File: src/rtl/lut_load_sequencer.sv
// Serialises lookup-table entries onto a GPIO write bus (addr, data, w_clk strobe)
// and pauses the sample path while a load burst is in progress.
module lut_load_sequencer #(
  parameter int NUM_BITS   = 8,
  parameter int SETUP_CYC  = 2,
  parameter int STROBE_CYC = 1,
  parameter int HOLD_CYC   = 2
) (
  input  logic                clk,
  input  logic                rst,
  input  logic [15:0]         ld_addr,
  input  logic [7:0]          ld_data,
  input  logic                ld_last,
  input  logic                ld_valid,
  output logic                ld_ready,
  output logic [31:0]         gpio_out,
  input  logic [NUM_BITS-1:0] smp_in,
  input  logic                smp_in_valid,
  output logic [NUM_BITS-1:0] smp_out,
  output logic                smp_out_valid,
  output logic                loading,
  output logic                load_done,
  output logic [15:0]         drop_cnt
);

  typedef enum logic [2:0] {IDLE, SETUP, STROBE, HOLD, DONE} state_t;

  localparam logic [3:0] SETUP_END  = 4'(SETUP_CYC - 1);
  localparam logic [3:0] STROBE_END = 4'(STROBE_CYC - 1);
  localparam logic [3:0] HOLD_END   = 4'(HOLD_CYC - 1);

  state_t              state_q, state_d;
  logic [3:0]          cnt_q, cnt_d;
  logic [15:0]         addr_q, addr_d;
  logic [7:0]          data_q, data_d;
  logic                last_q, last_d;
  logic                wclk_q, wclk_d;
  logic                loading_q, loading_d;
  logic [NUM_BITS-1:0] smp_out_q, smp_out_d;
  logic                smp_out_valid_q, smp_out_valid_d;
  logic [15:0]         drop_cnt_q, drop_cnt_d;

  always_comb begin
    state_d   = state_q;
    cnt_d     = cnt_q;
    addr_d    = addr_q;
    data_d    = data_q;
    last_d    = last_q;
    loading_d = loading_q;
    case (state_q)
      IDLE: begin
        if (ld_valid) begin
          addr_d    = ld_addr;
          data_d    = ld_data;
          last_d    = ld_last;
          loading_d = 1'b1;
          cnt_d     = 4'd0;
          state_d   = SETUP;
        end
      end
      SETUP: begin
        if (cnt_q == SETUP_END) begin
          cnt_d   = 4'd0;
          state_d = STROBE;
        end else begin
          cnt_d = cnt_q + 4'd1;
        end
      end
      STROBE: begin
        if (cnt_q == STROBE_END) begin
          cnt_d   = 4'd0;
          state_d = HOLD;
        end else begin
          cnt_d = cnt_q + 4'd1;
        end
      end
      HOLD: begin
        if (cnt_q == HOLD_END) begin
          cnt_d   = 4'd0;
          state_d = last_q ? DONE : IDLE;
        end else begin
          cnt_d = cnt_q + 4'd1;
        end
      end
      DONE: begin
        loading_d = 1'b0;
        state_d   = IDLE;
      end
      default: state_d = IDLE;
    endcase
    // w_clk is registered against the next state so the strobe lines up with STROBE
    wclk_d = (state_d == STROBE);
  end

  always_comb begin
    smp_out_d       = smp_out_q;
    smp_out_valid_d = 1'b0;
    drop_cnt_d      = drop_cnt_q;
    if (!loading_q) begin
      smp_out_d       = smp_in;
      smp_out_valid_d = smp_in_valid;
    end else if (smp_in_valid && (drop_cnt_q != 16'hFFFF)) begin
      drop_cnt_d = drop_cnt_q + 16'd1;
    end
  end

  always_ff @(posedge clk) begin
    if (!rst) begin
      state_q         <= IDLE;
      cnt_q           <= 4'd0;
      addr_q          <= 16'd0;
      data_q          <= 8'd0;
      last_q          <= 1'b0;
      wclk_q          <= 1'b0;
      loading_q       <= 1'b0;
      smp_out_q       <= '0;
      smp_out_valid_q <= 1'b0;
      drop_cnt_q      <= 16'd0;
    end else begin
      state_q         <= state_d;
      cnt_q           <= cnt_d;
      addr_q          <= addr_d;
      data_q          <= data_d;
      last_q          <= last_d;
      wclk_q          <= wclk_d;
      loading_q       <= loading_d;
      smp_out_q       <= smp_out_d;
      smp_out_valid_q <= smp_out_valid_d;
      drop_cnt_q      <= drop_cnt_d;
    end
  end

  assign ld_ready      = (state_q == IDLE) && rst;
  assign gpio_out      = {7'd0, wclk_q, data_q, addr_q};
  assign smp_out       = smp_out_q;
  assign smp_out_valid = smp_out_valid_q;
  assign loading       = loading_q;
  assign load_done     = (state_q == DONE);
  assign drop_cnt      = drop_cnt_q;

endmodule

File: config.mk
export PLATFORM = ihp-sg13g2
export DESIGN_NAME = lut_load_sequencer
export DESIGN_NICKNAME = d
export VERILOG_FILES = /design/src/rtl/lut_load_sequencer.sv
export SDC_FILE = /design/constraint.sdc
export NUM_CORES = 1
export LEC_CHECK = 0
export ABC_CLOCK_PERIOD_IN_PS = 1120
export BUFFER_PORTS_ARGS = -buffer_cell sg13g2_buf_4
export CAP_MARGIN = 20
export CORE_MARGIN = 25
export CORE_UTILIZATION = 47
export DETAILED_ROUTE_END_ITERATION = 12
export HOLD_SLACK_MARGIN = 0.06
export PLACE_DENSITY = 0.77
export SLEW_MARGIN = 10
export SYNTH_ARGS = -nofsm -noshare
export SYNTH_HDL_FRONTEND = slang
export SYNTH_SLANG_ARGS = --single-unit
export TNS_END_PERCENT = 30
File: constraint.sdc
create_clock -name clk -period 1.12 [get_ports clk]
set_input_delay 0.224 -clock clk [delete_from_list [all_inputs] [get_ports clk]]
set_output_delay 0.224 -clock clk [all_outputs]
set_load 0.02 [all_outputs]
==> flow_metrics.py, run 1 <==
metrics = {
    "outcome": {
        "status": "complete, but fails checks",
        "failed_checks": "max-fanout violations",
    },
    "synthesis": {
        "synth.area.mux_share_pct": 11.1,
        "syn_inst": 278,
        "ys_types": 26,
        "avgSynthCellArea_um2": 18.3,
        "synthSimpleGateAreaFrac_pct": 20.2,
        "synth-main-ff-cell": "dfrbpq_1",
        "syn-cell-area_um2": 5080,
        "synth-compound-area-share_pct": 7.10,
        "synthXorXnorAreaFrac_pct": 0.286,
        "ys_warn_count": 1,
        "synth_comb_area_leader": "simple AND/OR/NAND/NOR gates",
        "ys_ff_latch": 59,
        "ys_seq_area_share_pct": 56.9,
    },
    "clocking": {
        "cts.sinks": 59,
        "cts_tree": "built",
        "path_clk_slew_ns": 0.03,
        "cts_made_buffers": 17,
        "clk_path_buf_depth": 2,
        "insertion_delay_ns": 0.32,
        "ctsHtreeMaxLevel": 4,
        "cts_root_buf": "buf_4",
    },
    "timing": {
        "fmax_ghz": 0.930,
        "slew_violations": 0,
        "fin_skew_ns": 0.00466,
        "rsz0062_at_grt": "yes",
        "relSlewSlack_pct": 90.6,
        "final_hold_viol_count": 0,
        "drv_fanout": 1,
        "whs_ns": 0.0822,
        "tightestPinTransition_ns": 0.235,
        "post-route-min-period_ns": 1.07,
        "post-route-period-util_pct": 96.0,
        "layout_setup_ws_ns": 0.0453,
        "setup_violations": 0,
    },
    "finish": {
        "nNetsFinal": 520,
        "post-route-util_pct": 72.7,
        "layout_commonest_cell": "buf_4",
        "fill_cells": 496,
        "stdcell_count": 495,
        "layout-drive-gt1-share_pct": 26.7,
        "diodes": 0,
        "mostFrequentLayoutCells": "buf_4, tiehi, dfrbpq_1, buf_1, mux2_1",
        "design_area_um2": 7660,
        "synthToLayoutAreaGrowth_pct": 50.7,
    },
    "routing": {
        "dr.pass1.iters": 4,
        "routedWlPerCell_um": 22.2,
        "routed_wl_um": 11000,
        "drcViolationCount": 0,
        "vias": 2426,
        "drt_iter0_drc": 112,
        "antenna_left": 0,
        "avgViaCountPerCell": 4.90,
    },
    "grt": {
        "antenna_found_initial": 0,
        "grt_usage_pct": 6.54,
        "grt_pass1_vias": 2581,
        "grt-ovfl-total": 0,
        "grt_pass1_wl_um": 17200,
        "grt_max_degree": 17,
    },
    "critical_path": {
        "r2r_start": "drop_cnt[0]$_SDFFE_PN0P_",
        "cp.required_ns": 0.90,
        "cp-start-kind": "register",
        "r2r_cells": 5,
        "crit_arrival_ns": 0.85,
        "r2r_slack_ns": 0.08,
        "crit_path_end_kind": "output pin",
        "worstSetupPathType": "register to output pin",
        "r2r_end": "drop_cnt[9]$_SDFFE_PN0P_",
        "critPathMaxFanout": 5,
    },
    "power": {
        "max-vdd-ir-drop_mv": 6.53,
        "pwr_density_cell_nw_per_um2": 702,
        "p_leak_nw": 235,
    },
    "worst_hold_path": {
        "hp-start": "smp_in[6]",
        "hold_path.class": "input pin to register",
        "hold_depth": 3,
        "min_to": "smp_out[6]$_SDFFE_PN0N_",
    },
    "place": {
        "place.gp.congestion": 0.509,
        "numPortBuffers": 89,
        "dp.cells": 453,
        "dpl-instance-area_um2": 7020,
        "post-place-ws_ns": -0.0326,
        "hpwlAfterDp_um": 8990,
    },
    "floorplanning": {
        "fp-row-count": 27,
        "core_um2": 10500,
        "die_area_um2": 23700,
        "tap_cells": 0,
        "pin_count": 97,
        "fp.dieW_um": 154,
        "start_util_pct": 48.3,
        "die_h_um": 154,
    },
    "run": {
        "maxCapViolCount": 0,
    },
}
==> routing by layer <==
| layer | vias to the layer above | routed length, µm | global-route usage (%) | part of all wire, % |
|---|---|---|---|---|
| Metal5 | - | 0 | 0 | 0 |
| Metal4 | 0 | 162 | 0 | 1.5 |
| Metal2 | 1055 | 6900 | 18.6 | 63 |
| Metal3 | 26 | 3910 | 8.71 | 36 |
| Metal1 | 1345 | - | - | - |
==> worst max-delay path by stage <==
stage                              start                        end  slack [ns]  depth (start not counted)
3_3_place_gp                smp_in_valid  drop_cnt[12]$_SDFFE_PN0P_       -0.02                          6
4_1_cts        drop_cnt[15]$_SDFFE_PN0P_   drop_cnt[6]$_SDFFE_PN0P_       0.002                          5
5_1_grt            state_q[1]$_SDFF_PN0_                  load_done       -0.01                          3
3_5_place_dp                smp_in_valid   drop_cnt[9]$_SDFFE_PN0P_       -0.03                          6
6_report           state_q[1]$_SDFF_PN0_                  load_done        0.05                          3
2_1_floorplan   drop_cnt[8]$_SDFFE_PN0P_  drop_cnt[14]$_SDFFE_PN0P_       -0.07                          4
==> final cells by class <==
class	instances	area, µm²	share of cell area [%]
multi-input combinational	185	1990	25.9
sequential	59	2910	37.9
clock inverter	5	27.2	0.355
inverter	11	61.7	0.805
tie	66	479	6.25
timing repair buffer	143	1740	22.7
clock buffer	26	457	5.97
==> registers in the layout (all words and copies together), names as in the netlist <==
name	flops
last_q	1
smp_out_valid	1
wclk_q	1
data_q	8
drop_cnt	16
state_q	3
loading	1
cnt_q	4
addr_q	16
smp_out	8
==> cell families after synthesis <==
| logic type | after synthesis |
|---|---|
| buf+inv | 32 |
| compound gates | 38 |
| other cells | 2 |
| xor+xnor | 1 |
| flops | 59 |
| mux | 31 |
| simple gates | 115 |
==> synth_stat cells, types with 4 or more instances <==
library cell	count	share of area, %
dfrbpq_1	59	57
o21ai_1	10	1.8
nand2_1	25	3.6
buf_1	21	3.0
mux2_1	31	11
nand3_1	7	1.2
nor3_1	8	1.4
or3_1	5	1.2
a21oi_1	22	3.9
a22oi_1	4	0.85
inv_1	11	1.2
and2_1	29	5.2
nand4_1	6	1.3
nor2_1	22	3.1
==> power breakdown <==
part / internal (mW) / switching, mW
clock network: 1.17 / 0.627
logic: 0.299 / 0.248
registers: 2.98 / 0.0422
total: 4.46 / 0.917
==> repair_timing <==
| action | in CTS | in global routing |
|---|---|---|
| setup buffers | 1 | 8 |
| resized for setup | 2 | 15 |
| pin swaps | 1 | 9 |
| setup endpoints to repair | 2 | 32 |
| endpoints found under the hold margin | 0 | 2 |
| hold buffers | 0 | 2 |
==> critical path, stage by stage, from the launching register on <==
cell      delay, ns
dfrbpq_2       0.20
or2_2          0.15
nor2_1         0.07
buf_4          0.11
==> per-stage QoR <==
| step | total power, mW | setup TNS (ns) |
|---|---|---|
| after global placement | 3.57 | -0.0388 |
| after floorplan | 3.33 | -0.269 |
| after CTS | 5.40 | 0 |
| after global routing | 5.58 | -0.0215 |
| after detailed placement | 3.58 | -0.0864 |
| final | 5.37 | 0 |
(Power assumes the default switching activity.)
==> run 2, diff against run 1 <==
- CORE_UTILIZATION: 47 -> 48
- CTS_BUF_LIST: not set -> sg13g2_buf_4
- PLACE_DENSITY: 0.77 -> 0.79
==> run 2 against run 1 <==
Effect of this change: the flow still finishes with violations (max-fanout violations); count of clock-buffer cells in the layout decreased by 9; hold slack improved by 0.038 ns; core utilization increased by 1.6 points; cell count decreased by 0.61%; highest routed layer unchanged.
==> flow_metrics.py, run 2 (synthesized netlist as in run 1, its figures left out) <==
metrics = {
    "floorplanning": {
        "die_area_um2": 23400,
        "fp-row-count": 26,
        "tap_cells": 0,
        "fp.dieW_um": 153,
        "start_util_pct": 50.6,
        "die_h_um": 153,
        "pin_count": 97,
        "core_um2": 10000,
    },
    "timing": {
        "rsz0062_at_grt": "yes",
        "setup_violations": 0,
        "drv_fanout": 1,
        "slew_violations": 0,
        "fin_tns_setup_ns": 0,
        "fmax_ghz": 0.908,
        "final_hold_viol_count": 0,
        "post-route-min-period_ns": 1.10,
        "fin_skew_ns": 0.00542,
        "tightestPinTransition_ns": 0.264,
        "relSlewSlack_pct": 89.5,
        "post-route-period-util_pct": 98.4,
    },
    "grt": {
        "antenna_found_initial": 0,
        "grt_pass1_wl_um": 17400,
        "grt_max_degree": 17,
        "grt_usage_pct": 6.79,
        "grt_pass1_vias": 2463,
        "grt-ovfl-total": 0,
    },
    "finish": {
        "layout-drive-gt1-share_pct": 26.4,
        "multiInputGateArea_um2": 1990,
        "nNetsFinal": 516,
        "layout_commonest_cell": "buf_4",
        "mostFrequentLayoutCells": "buf_4, tiehi, dfrbpq_1",
        "regArea_um2": 2900,
        "synthToLayoutAreaGrowth_pct": 46.9,
        "diodes": 0,
        "fill_cells": 482,
        "post-route-util_pct": 74.3,
    },
    "clocking": {
        "clk_path_buf_depth": 2,
        "cts.sinks": 59,
        "insertion_delay_ns": 0.28,
        "holdBufCountCts": 0,
        "cts_tree": "built",
        "path_clk_slew_ns": 0.04,
        "cts_root_buf": "buf_4",
        "cts_made_buffers": 17,
        "ctsHtreeMaxLevel": 4,
    },
    "place": {
        "hpwlAfterDp_um": 9270,
        "place.gp.congestion": 0.532,
        "numPortBuffers": 89,
    },
    "outcome": {
        "failed_checks": "max-fanout violations",
        "status": "complete, but fails checks",
    },
    "routing": {
        "dr.pass1.iters": 4,
        "drcViolationCount": 0,
        "routedWlPerCell_um": 23.2,
        "drt_iter0_drc": 131,
        "routed_wl_um": 11400,
        "avgViaCountPerCell": 4.89,
        "vias": 2404,
        "antenna_left": 0,
    },
    "critical_path": {
        "r2r_cells": 5,
        "critPathMaxFanout": 4,
        "r2r_slack_ns": 0.04,
        "r2r_start": "drop_cnt[6]$_SDFFE_PN0P_",
        "crit_path_end_kind": "output pin",
        "cp-start-kind": "register",
        "cp.required_ns": 0.90,
        "worstSetupPathType": "register to output pin",
        "r2r_end": "drop_cnt[12]$_SDFFE_PN0P_",
        "crit_arrival_ns": 0.88,
    },
    "power": {
        "max-vdd-ir-drop_mv": 7.65,
        "power_mw": 4.72,
        "pwr_density_cell_nw_per_um2": 632,
        "p_leak_nw": 210,
    },
    "worst_hold_path": {
        "hold_depth": 3,
        "hold_path.class": "input pin to register",
        "min_to": "smp_out[2]$_SDFFE_PN0N_",
        "hp-start": "smp_in[2]",
    },
    "run": {
        "maxCapViolCount": 0,
    },
}
-- run 2: cell count changes in the layout (fill, tap and decap cells not counted), moves of 2 or more --
cell and change:
buf_4 +15, inv_1 +11, buf_8 -15, dfrbpq_2 -2, dfrbpq_1 +2, dlygate4sd3_1 -2
nor3_1 -2, nor3_2 +2, buf_1 -10
-- run 2: worst max-delay path by stage --
stage / end / slack, ns / cells past startpoint / startpoint
2_1_floorplan: drop_cnt[14]$_SDFFE_PN0P_ / -0.07 / 4 / drop_cnt[8]$_SDFFE_PN0P_
3_3_place_gp: drop_cnt[12]$_SDFFE_PN0P_ / -0.004 / 6 / smp_in_valid
3_5_place_dp: drop_cnt[12]$_SDFFE_PN0P_ / -0.04 / 6 / smp_in_valid
4_1_cts: drop_cnt[6]$_SDFFE_PN0P_ / -0.01 / 5 / drop_cnt[4]$_SDFFE_PN0P_
5_1_grt: load_done / -0.05 / 4 / state_q[0]$_SDFF_PN0_
6_report: load_done / 0.02 / 4 / state_q[0]$_SDFF_PN0_
-- run 2: layout make-up --
type | count | area share, %
Multi-Input combinational cell | 185 | 26.7
Clock inverter | 15 | 1.09
Timing Repair Buffer | 139 | 22.8
Inverter | 11 | 0.802
Clock buffer | 17 | 3.30
Tie cell | 66 | 6.42
Sequential cell | 59 | 38.9
-- run 2: timing repair --
action / CTS / global route
hold endpoints to repair: 0 / 0
resized for setup: 5 / 12
endpoints found under the setup margin: 8 / 39
pin swaps: 3 / 8
setup buffers: 1 / 5
-- run 2: layer usage --
metal | vias to the layer above | routed length (µm) | GRT usage [%]
Metal1 | 1341 | - | -
Metal2 | 1026 | 7300 | 19.9
Metal3 | 37 | 3910 | 8.57
Metal4 | 0 | 225 | 0.0385
Metal5 | - | 0 | 0
-- run 2: power by group --
| part | total, mW | switching, mW | internal [mW] |
|---|---|---|---|
| Combinational | 0.557 | 0.257 | 0.300 |
| Sequential | 3.02 | 0.0410 | 2.98 |
| Clock | 1.14 | 0.550 | 0.591 |
| Total | 4.72 | 0.848 | 3.87 |
-- run 2: stage by stage --
step,setup WS [ns],hold WS [ns],instance area (µm²),instances
floorplan,-0.0693,0.252,5560,342
global placement,-0.00355,0.271,7020,454
detailed placement,-0.0427,0.282,7030,455
CTS,-0.0101,0.100,7360,487
global route,-0.0452,0.0975,7470,492
finish,0.0183,0.120,7470,492
-- run 2: critical path, cell delays in order, from the launching register on --
cell and delay [ns]:
dfrbpq_2 0.19, buf_8 0.07, or2_2 0.16, nor2_2 0.08, buf_8 0.09
==> run 3, diff against run 2 <==
- CELL_PAD_IN_SITES_DETAIL_PLACEMENT: not set -> 1
- CELL_PAD_IN_SITES_GLOBAL_PLACEMENT: not set -> 2
- CORE_UTILIZATION: 48 -> 31
- PLACE_DENSITY: 0.79 -> 0.78
==> run 3 against run 2 <==
Effect of this change: the flow still finishes with violations (max-fanout violations); routed wire length increased by 6.4%; register-to-register slack hardly changed; core utilization fell by 27 points; cell area up 0.90%; non-clock buffer count increased by 6; fmax increased by 0.68%; die area up 36%; critical path depth increased by 2; critical path type is now register to register; critical endpoint is now drop_cnt[6]$_SDFFE_PN0P_; largest cell class unchanged.
==> flow_metrics.py, run 3 (synthesized netlist as in run 1, its figures left out) <==
metrics = {
    "floorplanning": {
        "fp-row-count": 33,
        "start_util_pct": 32.0,
        "tap_cells": 0,
        "die_area_um2": 31700,
        "core_um2": 15900,
        "die_h_um": 178,
        "pin_count": 97,
        "fp.dieW_um": 178,
    },
    "finish": {
        "diodes": 0,
        "layout-drive-gt1-share_pct": 28.1,
        "mostFrequentLayoutCells": "buf_4, tiehi, dfrbpq_1",
        "nNetsFinal": 522,
        "layout_commonest_cell": "buf_4",
        "synthToLayoutAreaGrowth_pct": 48.2,
    },
    "timing": {
        "tightestPinTransition_ns": 0.237,
        "final_hold_viol_count": 0,
        "rsz0062_at_grt": "yes",
        "relSlewSlack_pct": 90.5,
        "setup_violations": 0,
        "fmax_ghz": 0.914,
        "post-route-min-period_ns": 1.09,
        "fin_skew_ns": 0.00758,
        "layout_setup_ws_ns": 0.0257,
        "post-route-period-util_pct": 97.7,
        "drv_fanout": 1,
        "slew_violations": 0,
    },
    "routing": {
        "drcViolationCount": 0,
        "wl_metal4_um": 23,
        "vias": 2398,
        "drt_iter0_drc": 89,
        "metal3_length_um": 4520,
        "routedWlPerCell_um": 24.4,
        "wl_metal2_um": 7630,
        "dr.pass1.iters": 4,
        "routed_wl_um": 12200,
        "antenna_left": 0,
        "avgViaCountPerCell": 4.82,
    },
    "place": {
        "numPortBuffers": 89,
        "place.gp.congestion": 0.514,
        "hpwlAfterDp_um": 9820,
        "post-place-ws_ns": -0.0512,
    },
    "critical_path": {
        "worstSetupPathType": "register to register",
        "critPathTopFamily": "simple AND/OR/NAND/NOR gates",
        "cp-start-kind": "register",
        "cp.required_ns": 1.28,
        "crit_top_cell": "nor4_2",
        "crit_arrival_ns": 1.25,
        "r2r_slack_ns": 0.03,
        "crit_path_end_kind": "register",
        "crit_path_top_delay_cell": "dfrbpq_1",
        "slowest_delay_ns": 0.20,
        "critPathMaxFanout": 7,
        "crit_chain": "nand4_1 > buf_2 > nor4_2 > buf_4 > nor4_2 > mux2_1",
        "cp.buffers_inverters": 2,
    },
    "power": {
        "pwr_density_cell_nw_per_um2": 628,
        "power_mw": 4.73,
        "max-vdd-ir-drop_mv": 9.49,
        "p_leak_nw": 526,
    },
    "grt": {
        "grt_max_degree": 17,
        "grt-ovfl-total": 0,
        "antenna_found_initial": 0,
        "grt_usage_pct": 5.20,
        "grt_pass1_wl_um": 18000,
        "grt_pass1_vias": 2588,
    },
    "clocking": {
        "cts.sinks": 59,
        "clk_path_buf_depth": 2,
        "cts_made_buffers": 17,
        "insertion_delay_ns": 0.28,
        "ctsHtreeMaxLevel": 4,
        "cts_tree": "built",
        "path_clk_slew_ns": 0.04,
        "cts_root_buf": "buf_4",
    },
    "worst_hold_path": {
        "hold_path.class": "input pin to register",
    },
    "run": {
        "maxCapViolCount": 0,
    },
    "outcome": {
        "failed_checks": "max-fanout violations",
        "status": "complete, but fails checks",
    },
}
==> run 3: worst paths after layout <==
kind / from / end / cells past startpoint
worst max-delay path: drop_cnt[8]$_SDFFE_PN0P_ / drop_cnt[6]$_SDFFE_PN0P_ / 6
worst min-delay path: smp_in[0] / smp_out[0]$_SDFFE_PN0N_ / 3
worst max register to register: drop_cnt[8]$_SDFFE_PN0P_ / drop_cnt[6]$_SDFFE_PN0P_ / 6
worst min register to register: last_q$_SDFFE_PN0P_ / state_q[2]$_SDFF_PN0_ / 2
==> run 3: repair_timing <==
action,4_1_cts,5_1_grt
setup endpoints to repair,5,26
pin swaps,1,12
resized for setup,5,17
setup buffers,1,6
hold buffers,0,0
==> run 3: per-layer routing <==
metal	vias to the layer above	track usage (%)	part of all wire, %
Metal2	1041	14.6	63
Metal3	6	7.10	37
Metal1	1351	-	-
Metal5	-	0	0
Metal4	0	0	0.19
==> run 3: area by class of cell <==
class / instances / area, µm²
fill: 1089 / 8330
sequential: 59 / 2900
multi-input combinational: 185 / 2010
timing repair buffer: 145 / 1750
tie: 66 / 479
clock buffer: 17 / 247
clock inverter: 15 / 81.6
inverter: 11 / 59.9
==> run 3: per-stage QoR <==
stage,utilization (%),hold slack (ns),std cells,TNS [ns],area [µm²]
floorplan,-,0.252,342,-0.269,5560
global placement,44.6,0.269,459,-0.0883,7070
detailed placement,44.6,0.270,459,-0.189,7070
CTS,46.7,0.104,492,0,7420
global route,47.5,0.0950,498,-0.417,7530
finish,47.5,0.120,498,0,7530
==> run 3: where the power goes <==
group          internal (mW)  switching (mW)
registers               2.98          0.0389
clock network          0.591           0.571
logic                  0.300           0.257
==> run 3: worst min-delay path: stages <==
cell     delay, ns
buf_4         0.06
nand2_1       0.03
a21oi_1       0.05
